`config.mk`:
```
export PLATFORM = ihp-sg13g2
export DESIGN_NAME = uart_link
export DESIGN_NICKNAME = d
export VERILOG_FILES = /design/src/rtl/uart_link_pkg.sv /design/src/rtl/uart_link_rx.sv /design/src/rtl/uart_link.sv
export SDC_FILE = /design/constraint.sdc
export NUM_CORES = 1
export LEC_CHECK = 0
export BUFFER_PORTS_ARGS = -buffer_cell sg13g2_buf_2
export CELL_PAD_IN_SITES_DETAIL_PLACEMENT = 2
export CELL_PAD_IN_SITES_GLOBAL_PLACEMENT = 2
export CORE_MARGIN = 22
export CORE_UTILIZATION = 41
export DETAILED_ROUTE_END_ITERATION = 10
export PLACE_DENSITY = 0.92
export SYNTH_ARGS = -nofsm -noshare
export SYNTH_HDL_FRONTEND = slang
export SYNTH_SLANG_ARGS = --single-unit
```
`constraint.sdc`:
```
create_clock -name clk -period 1.35 [get_ports clk]
set_input_delay 0.27 -clock clk [delete_from_list [all_inputs] [get_ports clk]]
set_output_delay 0.27 -clock clk [all_outputs]
set_load 0.005 [all_outputs]
```
`src/rtl/uart_link_pkg.sv`:
```
// Shared types and constants for the uart_link serial core (RX/TX state enums, line levels).
// The optional parity bit is enabled by defining UART_PARITY_EN.
package uart_link_pkg;

  typedef enum logic [2:0] {TX_IDLE, TX_START, TX_DATA, TX_PARITY, TX_STOP} tx_state_e;
  typedef enum logic [2:0] {RX_IDLE, RX_START, RX_DATA, RX_PARITY, RX_STOP} rx_state_e;

  localparam logic IDLE_LVL  = 1'b1;
  localparam logic START_LVL = 1'b0;
  localparam logic STOP_LVL  = 1'b1;

  // Counter width able to hold 0..value-1; never narrower than one bit.
  function automatic int clog2(input int value);
    int w;
    w = 1;
    while ((1 << w) < value) w++;
    return w;
  endfunction

endpackage

```
`src/rtl/uart_link_rx.sv`:
```
// UART receiver: samples each bit mid-period, checks stop (and parity with UART_PARITY_EN).
// Presents data_rx with a one-cycle ready_rx pulse at the stop-bit sample point; no backpressure.
module uart_link_rx
  import uart_link_pkg::*;
#(
  parameter int CLKS_PER_BIT = 1,
  parameter int DATA_W       = 8
) (
  input  logic              clk,
  input  logic              rst,
  input  logic              line,
  output logic              ready_rx,
  output logic [DATA_W-1:0] data_rx
);

  localparam int CNT_W = clog2(CLKS_PER_BIT);
  localparam int IDX_W = clog2(DATA_W);
  localparam logic [CNT_W-1:0] CNT_LAST = CNT_W'(CLKS_PER_BIT - 1);
  localparam logic [CNT_W-1:0] CNT_HALF = CNT_W'(CLKS_PER_BIT / 2);
  localparam logic [IDX_W-1:0] IDX_LAST = IDX_W'(DATA_W - 1);

  rx_state_e         rx_state_q, rx_state_d;
  logic [CNT_W-1:0]  rx_cnt_q, rx_cnt_d;
  logic [IDX_W-1:0]  rx_idx_q, rx_idx_d;
  logic [DATA_W-1:0] shift_q, shift_d;
  logic              perr_q, perr_d;
  logic [DATA_W-1:0] data_q, data_d;
  logic              ready_q, ready_d;
  logic              mid, last;

  always_comb begin
    rx_state_d = rx_state_q;
    rx_cnt_d   = rx_cnt_q;
    rx_idx_d   = rx_idx_q;
    shift_d    = shift_q;
    perr_d     = perr_q;
    data_d     = data_q;
    ready_d    = 1'b0;
    mid        = (rx_cnt_q == CNT_HALF);
    last       = (rx_cnt_q == CNT_LAST);
    if (rx_state_q != RX_IDLE) rx_cnt_d = last ? '0 : rx_cnt_q + 1'b1;
    case (rx_state_q)
      RX_IDLE: if (line == START_LVL) begin
        perr_d   = 1'b0;
        rx_idx_d = '0;
        // With one clock per bit the detecting edge is already the start-bit sample.
        if (CLKS_PER_BIT == 1) begin
          rx_state_d = RX_DATA;
          rx_cnt_d   = '0;
        end else begin
          rx_state_d = RX_START;
          rx_cnt_d   = CNT_W'(1);
        end
      end
      RX_START: begin
        if (mid && line != START_LVL) begin
          rx_state_d = RX_IDLE;
          rx_cnt_d   = '0;
        end else if (last) begin
          rx_state_d = RX_DATA;
        end
      end
      RX_DATA: begin
        if (mid) shift_d = {line, shift_q[DATA_W-1:1]};
        if (last) begin
          if (rx_idx_q == IDX_LAST) begin
`ifdef UART_PARITY_EN
            rx_state_d = RX_PARITY;
`else
            rx_state_d = RX_STOP;
`endif
          end else begin
            rx_idx_d = rx_idx_q + 1'b1;
          end
        end
      end
      RX_PARITY: begin
        if (mid) perr_d = (line != ^shift_q);
        if (last) rx_state_d = RX_STOP;
      end
      RX_STOP: if (mid) begin
        rx_state_d = RX_IDLE;
        rx_cnt_d   = '0;
        if (line == STOP_LVL && !perr_q) begin
          data_d  = shift_q;
          ready_d = 1'b1;
        end
      end
      default: rx_state_d = RX_IDLE;
    endcase
  end

  always_ff @(posedge clk or posedge rst) begin
    if (rst) begin
      rx_state_q <= RX_IDLE;
      rx_cnt_q   <= '0;
      rx_idx_q   <= '0;
      shift_q    <= '0;
      perr_q     <= 1'b0;
      data_q     <= '0;
      ready_q    <= 1'b0;
    end else begin
      rx_state_q <= rx_state_d;
      rx_cnt_q   <= rx_cnt_d;
      rx_idx_q   <= rx_idx_d;
      shift_q    <= shift_d;
      perr_q     <= perr_d;
      data_q     <= data_d;
      ready_q    <= ready_d;
    end
  end

  assign ready_rx = ready_q;
  assign data_rx  = data_q;

endmodule

```
`src/rtl/uart_link.sv`:
```
// UART TX with holding buffer, registered loopback line and receiver; UART_PARITY_EN adds even parity.
// Start bit on the line one cycle after ready_tx; ready_tx/write_tx ignored while a frame is in flight.
module uart_link
  import uart_link_pkg::*;
#(
  parameter int CLKS_PER_BIT = 1,
  parameter int DATA_W       = 8
) (
  input  logic              clk,
  input  logic              rst,
  input  logic [DATA_W-1:0] data_tx,
  input  logic              ready_tx,
  input  logic              write_tx,
  output logic              ready_rx,
  output logic [DATA_W-1:0] data_rx
);

  localparam int CNT_W = clog2(CLKS_PER_BIT);
  localparam int IDX_W = clog2(DATA_W);
  localparam logic [CNT_W-1:0] CNT_LAST = CNT_W'(CLKS_PER_BIT - 1);
  localparam logic [IDX_W-1:0] IDX_LAST = IDX_W'(DATA_W - 1);

  tx_state_e         tx_state_q, tx_state_d;
  logic [DATA_W-1:0] tx_buf_q, tx_buf_d;
  logic [CNT_W-1:0]  tx_cnt_q, tx_cnt_d;
  logic [IDX_W-1:0]  tx_idx_q, tx_idx_d;
  logic              line_q, line_d;
  logic              tx_last, tx_free;

  always_comb begin
    tx_state_d = tx_state_q;
    tx_buf_d   = tx_buf_q;
    tx_cnt_d   = tx_cnt_q;
    tx_idx_d   = tx_idx_q;
    tx_last    = (tx_cnt_q == CNT_LAST);
    // The final cycle of the stop bit counts as idle so frames can run back-to-back.
    tx_free    = (tx_state_q == TX_IDLE) || (tx_state_q == TX_STOP && tx_last);
    if (tx_state_q != TX_IDLE) tx_cnt_d = tx_last ? '0 : tx_cnt_q + 1'b1;
    case (tx_state_q)
      TX_START: if (tx_last) begin
        tx_state_d = TX_DATA;
        tx_idx_d   = '0;
      end
      TX_DATA: if (tx_last) begin
        if (tx_idx_q == IDX_LAST) begin
`ifdef UART_PARITY_EN
          tx_state_d = TX_PARITY;
`else
          tx_state_d = TX_STOP;
`endif
        end else begin
          tx_idx_d = tx_idx_q + 1'b1;
        end
      end
      TX_PARITY: if (tx_last) tx_state_d = TX_STOP;
      TX_STOP:   if (tx_last) tx_state_d = TX_IDLE;
      default: ;
    endcase
    if (tx_free) begin
      if (write_tx) tx_buf_d = data_tx;
      if (ready_tx) begin
        tx_state_d = TX_START;
        tx_cnt_d   = '0;
      end
    end
    // Line level follows the next state only, so it never depends on its own history.
    case (tx_state_d)
      TX_START:  line_d = START_LVL;
      TX_DATA:   line_d = tx_buf_d[tx_idx_d];
      TX_PARITY: line_d = ^tx_buf_d;
      TX_STOP:   line_d = STOP_LVL;
      default:   line_d = IDLE_LVL;
    endcase
  end

  always_ff @(posedge clk or posedge rst) begin
    if (rst) begin
      tx_state_q <= TX_IDLE;
      tx_buf_q   <= '0;
      tx_cnt_q   <= '0;
      tx_idx_q   <= '0;
      line_q     <= IDLE_LVL;
    end else begin
      tx_state_q <= tx_state_d;
      tx_buf_q   <= tx_buf_d;
      tx_cnt_q   <= tx_cnt_d;
      tx_idx_q   <= tx_idx_d;
      line_q     <= line_d;
    end
  end

  uart_link_rx #(
    .CLKS_PER_BIT(CLKS_PER_BIT),
    .DATA_W      (DATA_W)
  ) u_rx (
    .clk     (clk),
    .rst     (rst),
    .line    (line_q),
    .ready_rx(ready_rx),
    .data_rx (data_rx)
  );

endmodule

```
==> impl_results.rst, run 1 <==
.. list-table::
   :header-rows: 1

   * - Metric
     - Value
   * - Run status
     - finished, final reports clean
   * - DRC violations left
     - 0
   * - Compound-Gate Fraction of Synth Area
     - 6.88%
   * - Clock sink total
     - 39
   * - First DRT Iteration DRCs
     - 51
   * - Transition time at the pin with the least slew margin
     - 0.219 ns
   * - Cell count after placement
     - 185
   * - Area used by multi-input combinational logic
     - 0.00126 mm2
   * - Antenna violation net count after detailed routing
     - 0
   * - Max rail drop VDD
     - 8320 uV
   * - CP endpoint kind
     - register
   * - Yosys top cell area share
     - 58.0%
   * - Worst min-delay path category
     - input port to register
   * - Taps Inserted
     - 0
   * - Row Count
     - 23
   * - Chain of cells forming the critical path
     - buf_8 -> buf_1 -> o21ai_1 -> a221oi_1 -> buf_2 -> mux2_1 -> mux4_1 -> a21oi_2
   * - Top cells by instance count after synthesis
     - sg13g2_dfrbpq_1 (39), sg13g2_mux2_1 (23), sg13g2_a21oi_1 (10), sg13g2_inv_1 (10), sg13g2_nor2_1 (9)
   * - Post-synthesis share of cell area spent on xor and xnor gates
     - 3.08%
   * - Number of antenna violations at the first check in global routing
     - 0
   * - Share of final-layout standard cells stronger than drive strength 1
     - 24.0%
   * - Power share of the sequential group
     - 55.7%
   * - F_max
     - 762 MHz
   * - Share of total power consumed by net switching
     - 27.3%
   * - Crit Path Max Fanout
     - 5
   * - Gate power share
     - 33.5%
   * - Bufs and invs on worst path
     - 3
   * - Global-route wire length before repair
     - 9.71 mm
   * - Post-Layout Inst Area
     - 0.00376 mm2
   * - Max clock buf depth
     - 2
   * - Count of warnings emitted by yosys
     - 1
   * - Clock network latency to the later pin of the worst-skew pair
     - 0.23 ns
   * - Total core area
     - 0.00776 mm2
   * - Number of inserted filler cells in the final layout
     - 484
   * - Fraction of the cycle the final worst path needs
     - 97.1%
   * - Sequential share of the synthesized area
     - 58.0%
   * - DPL Wire Length
     - 4.87 mm
   * - Avg Synthesized Cell Area
     - 21.1 um2
   * - DR vias
     - 1,332
   * - Total Neg Setup Slack
     - 0 ns
   * - Global route overflow
     - 0
   * - Most instantiated library cell after synthesis
     - sg13g2_dfrbpq_1
   * - Clk pwr share
     - 10.8%
   * - Max Cap Violations
     - 0
   * - Kind of cell adding the most delay to the critical path
     - multiplexers
   * - Total power of the final layout
     - 4.64 mW
   * - Synth Instances
     - 156
   * - TritonCTS Buffers
     - 9
   * - X dimension of the die
     - 134 um
   * - Final Max Tran Viols
     - 0
   * - Post-synth design cell area
     - 0.00330 mm2
   * - Power density over the cells
     - 1240 mW/mm2
   * - Pins over their fanout limit
     - 0
   * - Count of input and output buffers
     - 20
   * - Gp weighted congestion
     - 0.486
   * - R2r setup slk
     - 0.04 ns
   * - Startpoint type of the worst setup path
     - register
   * - Min Clock Period, post-route
     - 1.31 ns
   * - Worst setup path category
     - register to register
   * - Largest cells by area after synthesis
     - sg13g2_dfrbpq_1 (58%), sg13g2_mux2_1 (13%), sg13g2_a21oi_1 (2.8%)
   * - Diode count
     - 0
   * - Area of placed instances
     - 0.00352 mm2
   * - Largest family of logic cells by synthesized area
     - multiplexers
   * - Ratio of routed vias to standard cells
     - 6.53
   * - Number of global-route vias before repair
     - 1,380
   * - Synth Net Count
     - 168
   * - Full die area
     - 0.0179 mm2
   * - Hold-fix buffer count after cts
     - 0
   * - Worst clock skew
     - 0.00301 ns
   * - Wire length per cell after detailed routing
     - 31.4 um
   * - Starting density of the core
     - 42.5%
   * - Synth cell types
     - 31
   * - Dominant register cell in the synthesized netlist
     - sg13g2_dfrbpq_1
   * - Internal
     - 3.38 mW
   * - Biggest cell delay along the critical path
     - 0.20 ns
   * - Area grow syn2layout
     - 14.0%
   * - Final-stage net count
     - 217
   * - Level count of the clock H-tree
     - 3
   * - Clock transition at the registers of the reported paths
     - 0.04 ns
   * - Slowest cell on the critical path
     - sg13g2_dfrbpq_2
   * - Area fraction in and, or, nand and nor cells after synthesis
     - 11.9%
   * - CP arrival
     - 1.42 ns
   * - Post-route insts no fill
     - 204
   * - Post-Route WL
     - 6.41 mm
   * - Height of the die
     - 134 um
   * - NetSw
     - 1.27 mW
   * - Final count of hold timing violations
     - 0
   * - Final setup violation count
     - 0
   * - CTS Root Buffer Type
     - sg13g2_buf_4
   * - TritonRoute pass-1 iters
     - 4
   * - Static Leakage
     - 266 nW
   * - Max-slew headroom at the worst pin
     - 91.3%
   * - Endpoint required time on the critical path
     - 1.46 ns
   * - Pin count of the biggest net entering global routing
     - 9
   * - Top cell type by total area after synthesis
     - sg13g2_dfrbpq_1
   * - Post-synthesis sequential element count
     - 39
   * - Global-route total usage across every layer
     - 5.12%
   * - Mux cell area share after synthesis
     - 16.2%
   * - TritonCTS clock tree
     - built
   * - Boundary Pins
     - 21
   * - Area taken by flip-flops and latches
     - 0.00192 mm2
cells by family (layout without fill, tap and decap cells):
group	Yosys count	in the layout
buf+inv	17	65
mux	28	28
simple gates	43	43
compound gates	22	22
xor+xnor	7	7
flops	39	39
routing by layer:
| layer | GRT usage [%] | wire length, um | up-vias |
|---|---|---|---|
| Metal1 | - | - | 670 |
| Metal4 | 0 | 56 | 0 |
| Metal3 | 6.71 | 2410 | 11 |
| Metal2 | 14.9 | 3950 | 651 |
| Metal5 | 0 | 0 | - |
flip-flops by register name, indices dropped and copies added (netlist names), 2 cells and up:
| register | count |
|---|---|
| u_rx.data_rx | 8 |
| tx_buf_q | 8 |
| tx_state_q | 3 |
| u_rx.rx_idx_q | 3 |
| tx_idx_q | 3 |
| u_rx.rx_state_q | 2 |
| u_rx.shift_q | 8 |
repair_timing:
item | 4_1_cts | 5_1_grt
pin swaps | 1 | 4
resized for setup | 2 | 7
endpoints found under the setup margin | 1 | 1
setup buffers | 2 | 8
worst reg2reg max path, stage by stage, from the launching register on:
cell	delay [ns]
sg13g2_dfrbpq_2	0.20
sg13g2_buf_8	0.07
sg13g2_buf_1	0.08
sg13g2_o21ai_1	0.08
sg13g2_a221oi_1	0.16
sg13g2_buf_2	0.16
sg13g2_mux2_1	0.19
sg13g2_mux4_1	0.20
sg13g2_a21oi_2	0.06
per-stage QoR:
step           util [%]  worst slack [ns]  hold WS, ns
2_1_floorplan         -             0.177        0.272
3_3_place_gp       45.3           -0.0450        0.292
3_5_place_dp       45.3            -0.130        0.309
4_1_cts            47.4           0.00542        0.239
5_1_grt            48.4           -0.0140        0.229
6_report           48.4            0.0385        0.240
final cells by class:
cell class | instances | share of cell area, %
Clock buffer | 9 | 3.48
Clock inverter | 1 | 0.145
Inverter | 11 | 1.69
Multi-Input combinational cell | 100 | 33.4
Sequential cell | 39 | 51.0
Timing Repair Buffer | 44 | 10.2
cell usage in the layout, fill, tap and decap left out, types with 7 or more instances in the layout:
master	n
sg13g2_inv_1	10
sg13g2_nand2_1	7
sg13g2_a21oi_1	10
sg13g2_nor2_1	9
sg13g2_buf_1	19
sg13g2_dfrbpq_1	35
sg13g2_nand3_1	8
sg13g2_buf_2	23
sg13g2_buf_4	10
sg13g2_mux2_1	23
power groups by stage:
stage / logic, mW / registers [mW] / clock network (mW)
after floorplan: 1.14 / 2.50 / 0
after global placement: 1.38 / 2.55 / 0
after detailed placement: 1.49 / 2.59 / 0
after CTS: 1.52 / 2.57 / 0.512
after global routing: 1.70 / 2.64 / 0.560
final: 1.55 / 2.59 / 0.501
final timing paths:
| kind | start | end | cells after the start |
|---|---|---|---|
| worst min-delay path | ready_tx | tx_state_q[0] | 3 |
| worst max register to register | tx_cnt_q | line_q | 8 |
| min in group asynchronous | rst | tx_buf_q[3] | 2 |
| worst max-delay path | tx_cnt_q | line_q | 8 |
| worst min register to register | u_rx.data_rx[3] | u_rx.data_rx[3] | 1 |
| max in group asynchronous | rst | tx_buf_q[7] | 3 |
(Power assumes the default switching activity.)
==> run 2, diff against run 1 <==
--- a/config.mk
+++ b/config.mk
@@ -11,7 +11,8 @@
 export CORE_MARGIN = 22
 export CORE_UTILIZATION = 41
 export DETAILED_ROUTE_END_ITERATION = 10
-export PLACE_DENSITY = 0.92
+export GPL_TIMING_DRIVEN = 0
+export PLACE_DENSITY_LB_ADDON = 0.15
 export SYNTH_ARGS = -nofsm -noshare
 export SYNTH_HDL_FRONTEND = slang
 export SYNTH_SLANG_ARGS = --single-unit
==> impl_results.rst, run 2 (synthesized netlist as in run 1, its figures left out) <==
.. list-table::
   :header-rows: 1

   * - Metric
     - Value
   * - Global route overflow
     - 0
   * - Max-slew headroom at the worst pin
     - 89.0%
   * - Min Clock Period, post-route
     - 1.29 ns
   * - Global-route total usage across every layer
     - 4.79%
   * - Power share of the sequential group
     - 55.4%
   * - Transition time at the pin with the least slew margin
     - 0.276 ns
   * - CP arrival
     - 1.39 ns
   * - Internal
     - 3.40 mW
   * - DR vias
     - 1,271
   * - Commonest non-fill, non-tap cell in the layout
     - sg13g2_dfrbpq_1
   * - TritonCTS clock tree
     - built
   * - Chain of cells forming the critical path
     - buf_8 -> nor2_1 -> nand2b_1 -> a221oi_1 -> buf_2 -> mux2_1 -> mux4_1 -> a21oi_2
   * - Row Count
     - 23
   * - Leading cell types in the layout, fill and taps excluded
     - sg13g2_dfrbpq_1 (35), sg13g2_mux2_1 (23), sg13g2_buf_1 (22)
   * - Boundary Pins
     - 21
   * - Number of inserted filler cells in the final layout
     - 496
   * - Final Max Tran Viols
     - 0
   * - CP endpoint kind
     - register
   * - Gp weighted congestion
     - 0.487
   * - Crit Path Max Fanout
     - 8
   * - TritonCTS Buffers
     - 9
   * - Pin count of the biggest net entering global routing
     - 9
   * - Taps Inserted
     - 0
   * - Share of final-layout standard cells stronger than drive strength 1
     - 22.4%
   * - DRC violations left
     - 0
   * - Run status
     - finished, final reports clean
   * - Final count of hold timing violations
     - 0
   * - Full die area
     - 0.0179 mm2
   * - First DRT Iteration DRCs
     - 38
   * - Antenna violation net count after detailed routing
     - 0
   * - Max rail drop VDD
     - 11,000 uV
   * - Clock sink total
     - 39
   * - DPL Wire Length
     - 4.47 mm
   * - CTS Root Buffer Type
     - sg13g2_buf_4
   * - Ratio of routed vias to standard cells
     - 6.20
   * - Total core area
     - 0.00776 mm2
   * - Worst clock skew
     - 0.00358 ns
   * - R2r setup slk
     - 0.06 ns
   * - Worst setup path category
     - register to register
   * - F_max
     - 775 MHz
   * - Clock transition at the registers of the reported paths
     - 0.04 ns
   * - Share of total power consumed by net switching
     - 26.2%
   * - Global-route wire length before repair
     - 9.37 mm
   * - Number of cell instances on the worst register-to-register path
     - 8
   * - X dimension of the die
     - 134 um
   * - Number of antenna violations at the first check in global routing
     - 0
   * - Slowest cell on the critical path
     - sg13g2_dfrbpq_2
   * - Startpoint type of the worst setup path
     - register
   * - Hold-fix buffer count after cts
     - 0
   * - Reg-to-reg critical path startpoint
     - tx_state_q[0]
   * - Starting density of the core
     - 42.5%
   * - Metal2 layer wirelength in the final routing
     - 3.64 mm
   * - Diode count
     - 0
   * - Post-route insts no fill
     - 205
   * - Wire length per cell after detailed routing
     - 29.4 um
   * - Worst Hold Endpoint
     - tx_state_q[0]
   * - Height of the die
     - 134 um
   * - Cells on Worst Hold Path
     - 3
   * - Worst reg2reg endpoint
     - line_q
   * - Metal3 wirelength from detailed routing
     - 2.37 mm
   * - Count of input and output buffers
     - 20
   * - Worst hold slack
     - 0.238 ns
   * - Worst min-delay path category
     - input port to register
   * - Max Cap Violations
     - 0
   * - Power density over the cells
     - 1230 mW/mm2
   * - Total Neg Setup Slack
     - 0 ns
   * - Max clock buf depth
     - 2
   * - Level count of the clock H-tree
     - 3
   * - Endpoint required time on the critical path
     - 1.45 ns
   * - NetSw
     - 1.21 mW
   * - Total power of the final layout
     - 4.61 mW
   * - Biggest cell delay along the critical path
     - 0.20 ns
   * - DR WL Metal4
     - 26 um
   * - TritonRoute pass-1 iters
     - 4
   * - Post-Route WL
     - 6.04 mm
   * - Area grow syn2layout
     - 14.0%
   * - Pins over their fanout limit
     - 0
   * - Final setup violation count
     - 0
   * - Gate power share
     - 33.6%
   * - Fraction of the cycle the final worst path needs
     - 95.6%
   * - Clock network latency to the later pin of the worst-skew pair
     - 0.23 ns
   * - Static Leakage
     - 263 nW
   * - Final-stage net count
     - 218
   * - Launch instance of the worst min-delay path
     - ready_tx
   * - Number of global-route vias before repair
     - 1,402
   * - Cell count after placement
     - 186
   * - Clk pwr share
     - 11.0%
-- run 2: how the worst max path moves through the flow --
stage | slack, ns | cells after the start | startpoint | endpoint
2_1_floorplan | 0.18 | 7 | tx_state_q[1] | line_q
3_3_place_gp | -0.14 | 2 | rst | u_rx.data_rx[1]
3_5_place_dp | -0.13 | 9 | tx_state_q[0] | line_q
4_1_cts | 0.01 | 7 | tx_state_q[1] | line_q
5_1_grt | -0.003 | 7 | tx_state_q[2] | line_q
6_report | 0.06 | 8 | tx_state_q[0] | line_q
-- run 2: metrics by stage --
stage	cell area (um2)	setup WS [ns]	utilization, %
6_report	3760	0.0597	48.4
2_1_floorplan	3300	0.177	-
3_3_place_gp	3480	-0.139	44.8
4_1_cts	3690	0.00967	47.6
5_1_grt	3760	-0.00280	48.4
3_5_place_dp	3550	-0.135	45.7
-- run 2: timing repair --
item                                    in CTS  in global routing
setup buffers                                1                  9
endpoints found under the setup margin       1                  1
resized for setup                            6                  1
hold endpoints to repair                     0                  0
pin swaps                                    2                  2
-- run 2: critical path, delay by kind of cell (launching register included) --
family          cells  cell delay [ns]
compound gates      2             0.20
flops               1             0.20
mux                 2             0.38
simple gates        2             0.14
buf+inv             2             0.24
-- run 2: layout make-up --
| type | count | area [um2] | area share, % |
|---|---|---|---|
| timing repair buffer | 40 | 343 | 9.12 |
| multi-input combinational | 100 | 1260 | 33.4 |
| buffer | 5 | 45.4 | 1.21 |
| clock inverter | 1 | 5.44 | 0.145 |
| sequential | 39 | 1920 | 51.0 |
| inverter | 11 | 61.7 | 1.64 |
| clock buffer | 9 | 131 | 3.47 |
-- run 2: power groups by stage --
stage	logic, mW	clock network (mW)	registers, mW
floorplan	1.14	0	2.50
global placement	1.43	0	2.56
detailed placement	1.50	0	2.58
CTS	1.51	0.523	2.57
global route	1.70	0.560	2.61
finish	1.55	0.508	2.55
-- run 2: layer usage --
layer,up-vias,GRT usage [%],share of wire (%)
Metal5,-,0,0
Metal4,0,0,0.43
Metal3,4,6.88,39
Metal2,590,13.1,60
Metal1,677,-,-
==> run 3, diff against run 2 <==
--- a/config.mk
+++ b/config.mk
@@ -5,7 +5,7 @@
 export SDC_FILE = /design/constraint.sdc
 export NUM_CORES = 1
 export LEC_CHECK = 0
-export BUFFER_PORTS_ARGS = -buffer_cell sg13g2_buf_2
+export BUFFER_PORTS_ARGS = -buffer_cell sg13g2_buf_4
 export CELL_PAD_IN_SITES_DETAIL_PLACEMENT = 2
 export CELL_PAD_IN_SITES_GLOBAL_PLACEMENT = 2
 export CORE_MARGIN = 22
==> impl_results.rst, run 3 (synthesized netlist as in run 1, its figures left out) <==
.. list-table::
   :header-rows: 1

   * - Metric
     - Value
   * - Run status
     - finished, final reports clean
   * - Area grow syn2layout
     - 15.9%
   * - Full die area
     - 0.0179 mm2
   * - DPL Wire Length
     - 4.49 mm
   * - TritonRoute pass-1 iters
     - 4
   * - Transition time at the pin with the least slew margin
     - 0.250 ns
   * - Wire length per cell after detailed routing
     - 29.0 um
   * - CP endpoint kind
     - register
   * - Row Count
     - 23
   * - Static Leakage
     - 265 nW
   * - Endpoint required time on the critical path
     - 1.45 ns
   * - DR vias
     - 1,255
   * - Worst reg2reg endpoint
     - line_q
   * - Crit Path Max Fanout
     - 8
   * - Final core utilization
     - 49.2%
   * - Post-Route WL
     - 5.74 mm
   * - Number of antenna violations at the first check in global routing
     - 0
   * - Final setup violation count
     - 0
   * - Clock transition at the registers of the reported paths
     - 0.04 ns
   * - F_max
     - 784 MHz
   * - Worst Hold Endpoint
     - tx_state_q[0]
   * - Min Clock Period, post-route
     - 1.28 ns
   * - First DRT Iteration DRCs
     - 45
   * - Final-stage net count
     - 211
   * - Clock sink total
     - 39
   * - Fraction of the cycle the final worst path needs
     - 94.5%
   * - Taps Inserted
     - 0
   * - Global-route total usage across every layer
     - 4.91%
   * - Reg-to-reg critical path startpoint
     - tx_state_q[0]
   * - Power density over the cells
     - 1210 mW/mm2
   * - Max rail drop VDD
     - 5590 uV
   * - Antenna violation net count after detailed routing
     - 0
   * - R2r setup slk
     - 0.07 ns
   * - Max Cap Violations
     - 0
   * - Leading cell types in the layout, fill and taps excluded
     - sg13g2_dfrbpq_1 (35), sg13g2_buf_4 (30), sg13g2_mux2_1 (23)
   * - Area used by multi-input combinational logic
     - 0.00126 mm2
   * - Launch instance of the worst min-delay path
     - ready_tx
   * - Count of input and output buffers
     - 20
   * - Hold-fix buffer count after cts
     - 0
   * - Number of cell instances on the worst register-to-register path
     - 8
   * - Worst clock skew
     - 0.00616 ns
   * - Startpoint type of the worst setup path
     - register
   * - Number of global-route vias before repair
     - 1,439
   * - TritonCTS Buffers
     - 9
   * - DRC violations left
     - 0
   * - Clock network latency to the later pin of the worst-skew pair
     - 0.23 ns
   * - Final Max Tran Viols
     - 0
   * - Pins over their fanout limit
     - 0
   * - Number of inserted filler cells in the final layout
     - 476
   * - Pin count of the biggest net entering global routing
     - 9
   * - Total core area
     - 0.00776 mm2
   * - Diode count
     - 0
   * - Share of final-layout standard cells stronger than drive strength 1
     - 23.7%
   * - Worst hold slack
     - 0.227 ns
   * - Boundary Pins
     - 21
   * - Global-route wire length before repair
     - 9.34 mm
   * - Commonest non-fill, non-tap cell in the layout
     - sg13g2_dfrbpq_1
   * - Ratio of routed vias to standard cells
     - 6.34
   * - Cells on Worst Hold Path
     - 3
   * - Area taken by flip-flops and latches
     - 0.00192 mm2
   * - CTS Root Buffer Type
     - sg13g2_buf_4
   * - Worst min-delay path category
     - input port to register
   * - Max-slew headroom at the worst pin
     - 90.0%
   * - Final count of hold timing violations
     - 0
   * - Worst setup path category
     - register to register
   * - Level count of the clock H-tree
     - 3
   * - Starting density of the core
     - 42.5%
   * - Gp weighted congestion
     - 0.486
   * - CP arrival
     - 1.38 ns
   * - X dimension of the die
     - 134 um
   * - Max clock buf depth
     - 2
   * - Global route overflow
     - 0
   * - TritonCTS clock tree
     - built
   * - Height of the die
     - 134 um
## run 3: cell types whose count changed in the layout (fill, tap and decap cells not counted), sizes merged
cell	delta
buf	-7
## run 3: per-stage QoR
stage / setup TNS [ns] / instances / power [mW] / setup slack (ns) / cell area, um2
floorplan: 0 / 156 / 3.64 / 0.177 / 3300
global route: -0.0125 / 198 / 4.90 / -0.0125 / 3820
detailed placement: -0.129 / 186 / 4.14 / -0.129 / 3660
global placement: -5.02 / 176 / 4.04 / -0.138 / 3590
CTS: 0 / 195 / 4.65 / 0.00615 / 3790
finish: 0 / 198 / 4.61 / 0.0741 / 3820
## run 3: critical path, cell delays in order (launching register included)
cell             delay [ns]
sg13g2_dfrbpq_2        0.20
sg13g2_buf_8           0.09
sg13g2_nor2_1          0.05
sg13g2_nand2b_1        0.10
sg13g2_a221oi_1        0.13
sg13g2_buf_2           0.15
sg13g2_mux2_1          0.18
sg13g2_mux4_1          0.20
sg13g2_a21oi_2         0.06
## run 3: cell type report
class | instances | area share, %
clock inverters | 1 | 0.143
repair buffers | 33 | 10.5
flip-flops and latches | 39 | 50.2
inverters | 11 | 1.62
clock buffers | 9 | 3.42
multi-input cells | 100 | 32.9
plain buffers | 5 | 1.19
## run 3: routing by layer
metal | global-route usage (%) | wire length, um
Metal5 | 0 | 0
Metal4 | 0 | 5
Metal3 | 7.74 | 2420
Metal2 | 12.5 | 3310
## run 3: worst max-delay path by stage
stage                              from  cells after the start       end
after floorplan           tx_state_q[1]                      7    line_q
after global placement              rst                      2  tx_cnt_q
after detailed placement  tx_state_q[0]                      9    line_q
after CTS                 tx_state_q[0]                      8    line_q
after global routing      tx_state_q[0]                      8    line_q
final                     tx_state_q[0]                      8    line_q
## run 3: what timing repair did
item	in CTS	in global routing
setup endpoints to repair	1	1
gates resized for setup	5	2
setup buffers	0	3
pin swaps	1	3
## run 3: where the power goes
| group | switching (mW) | internal (mW) |
|---|---|---|
| logic | 0.646 | 0.892 |
| registers | 0.278 | 2.30 |
| clock network | 0.251 | 0.246 |
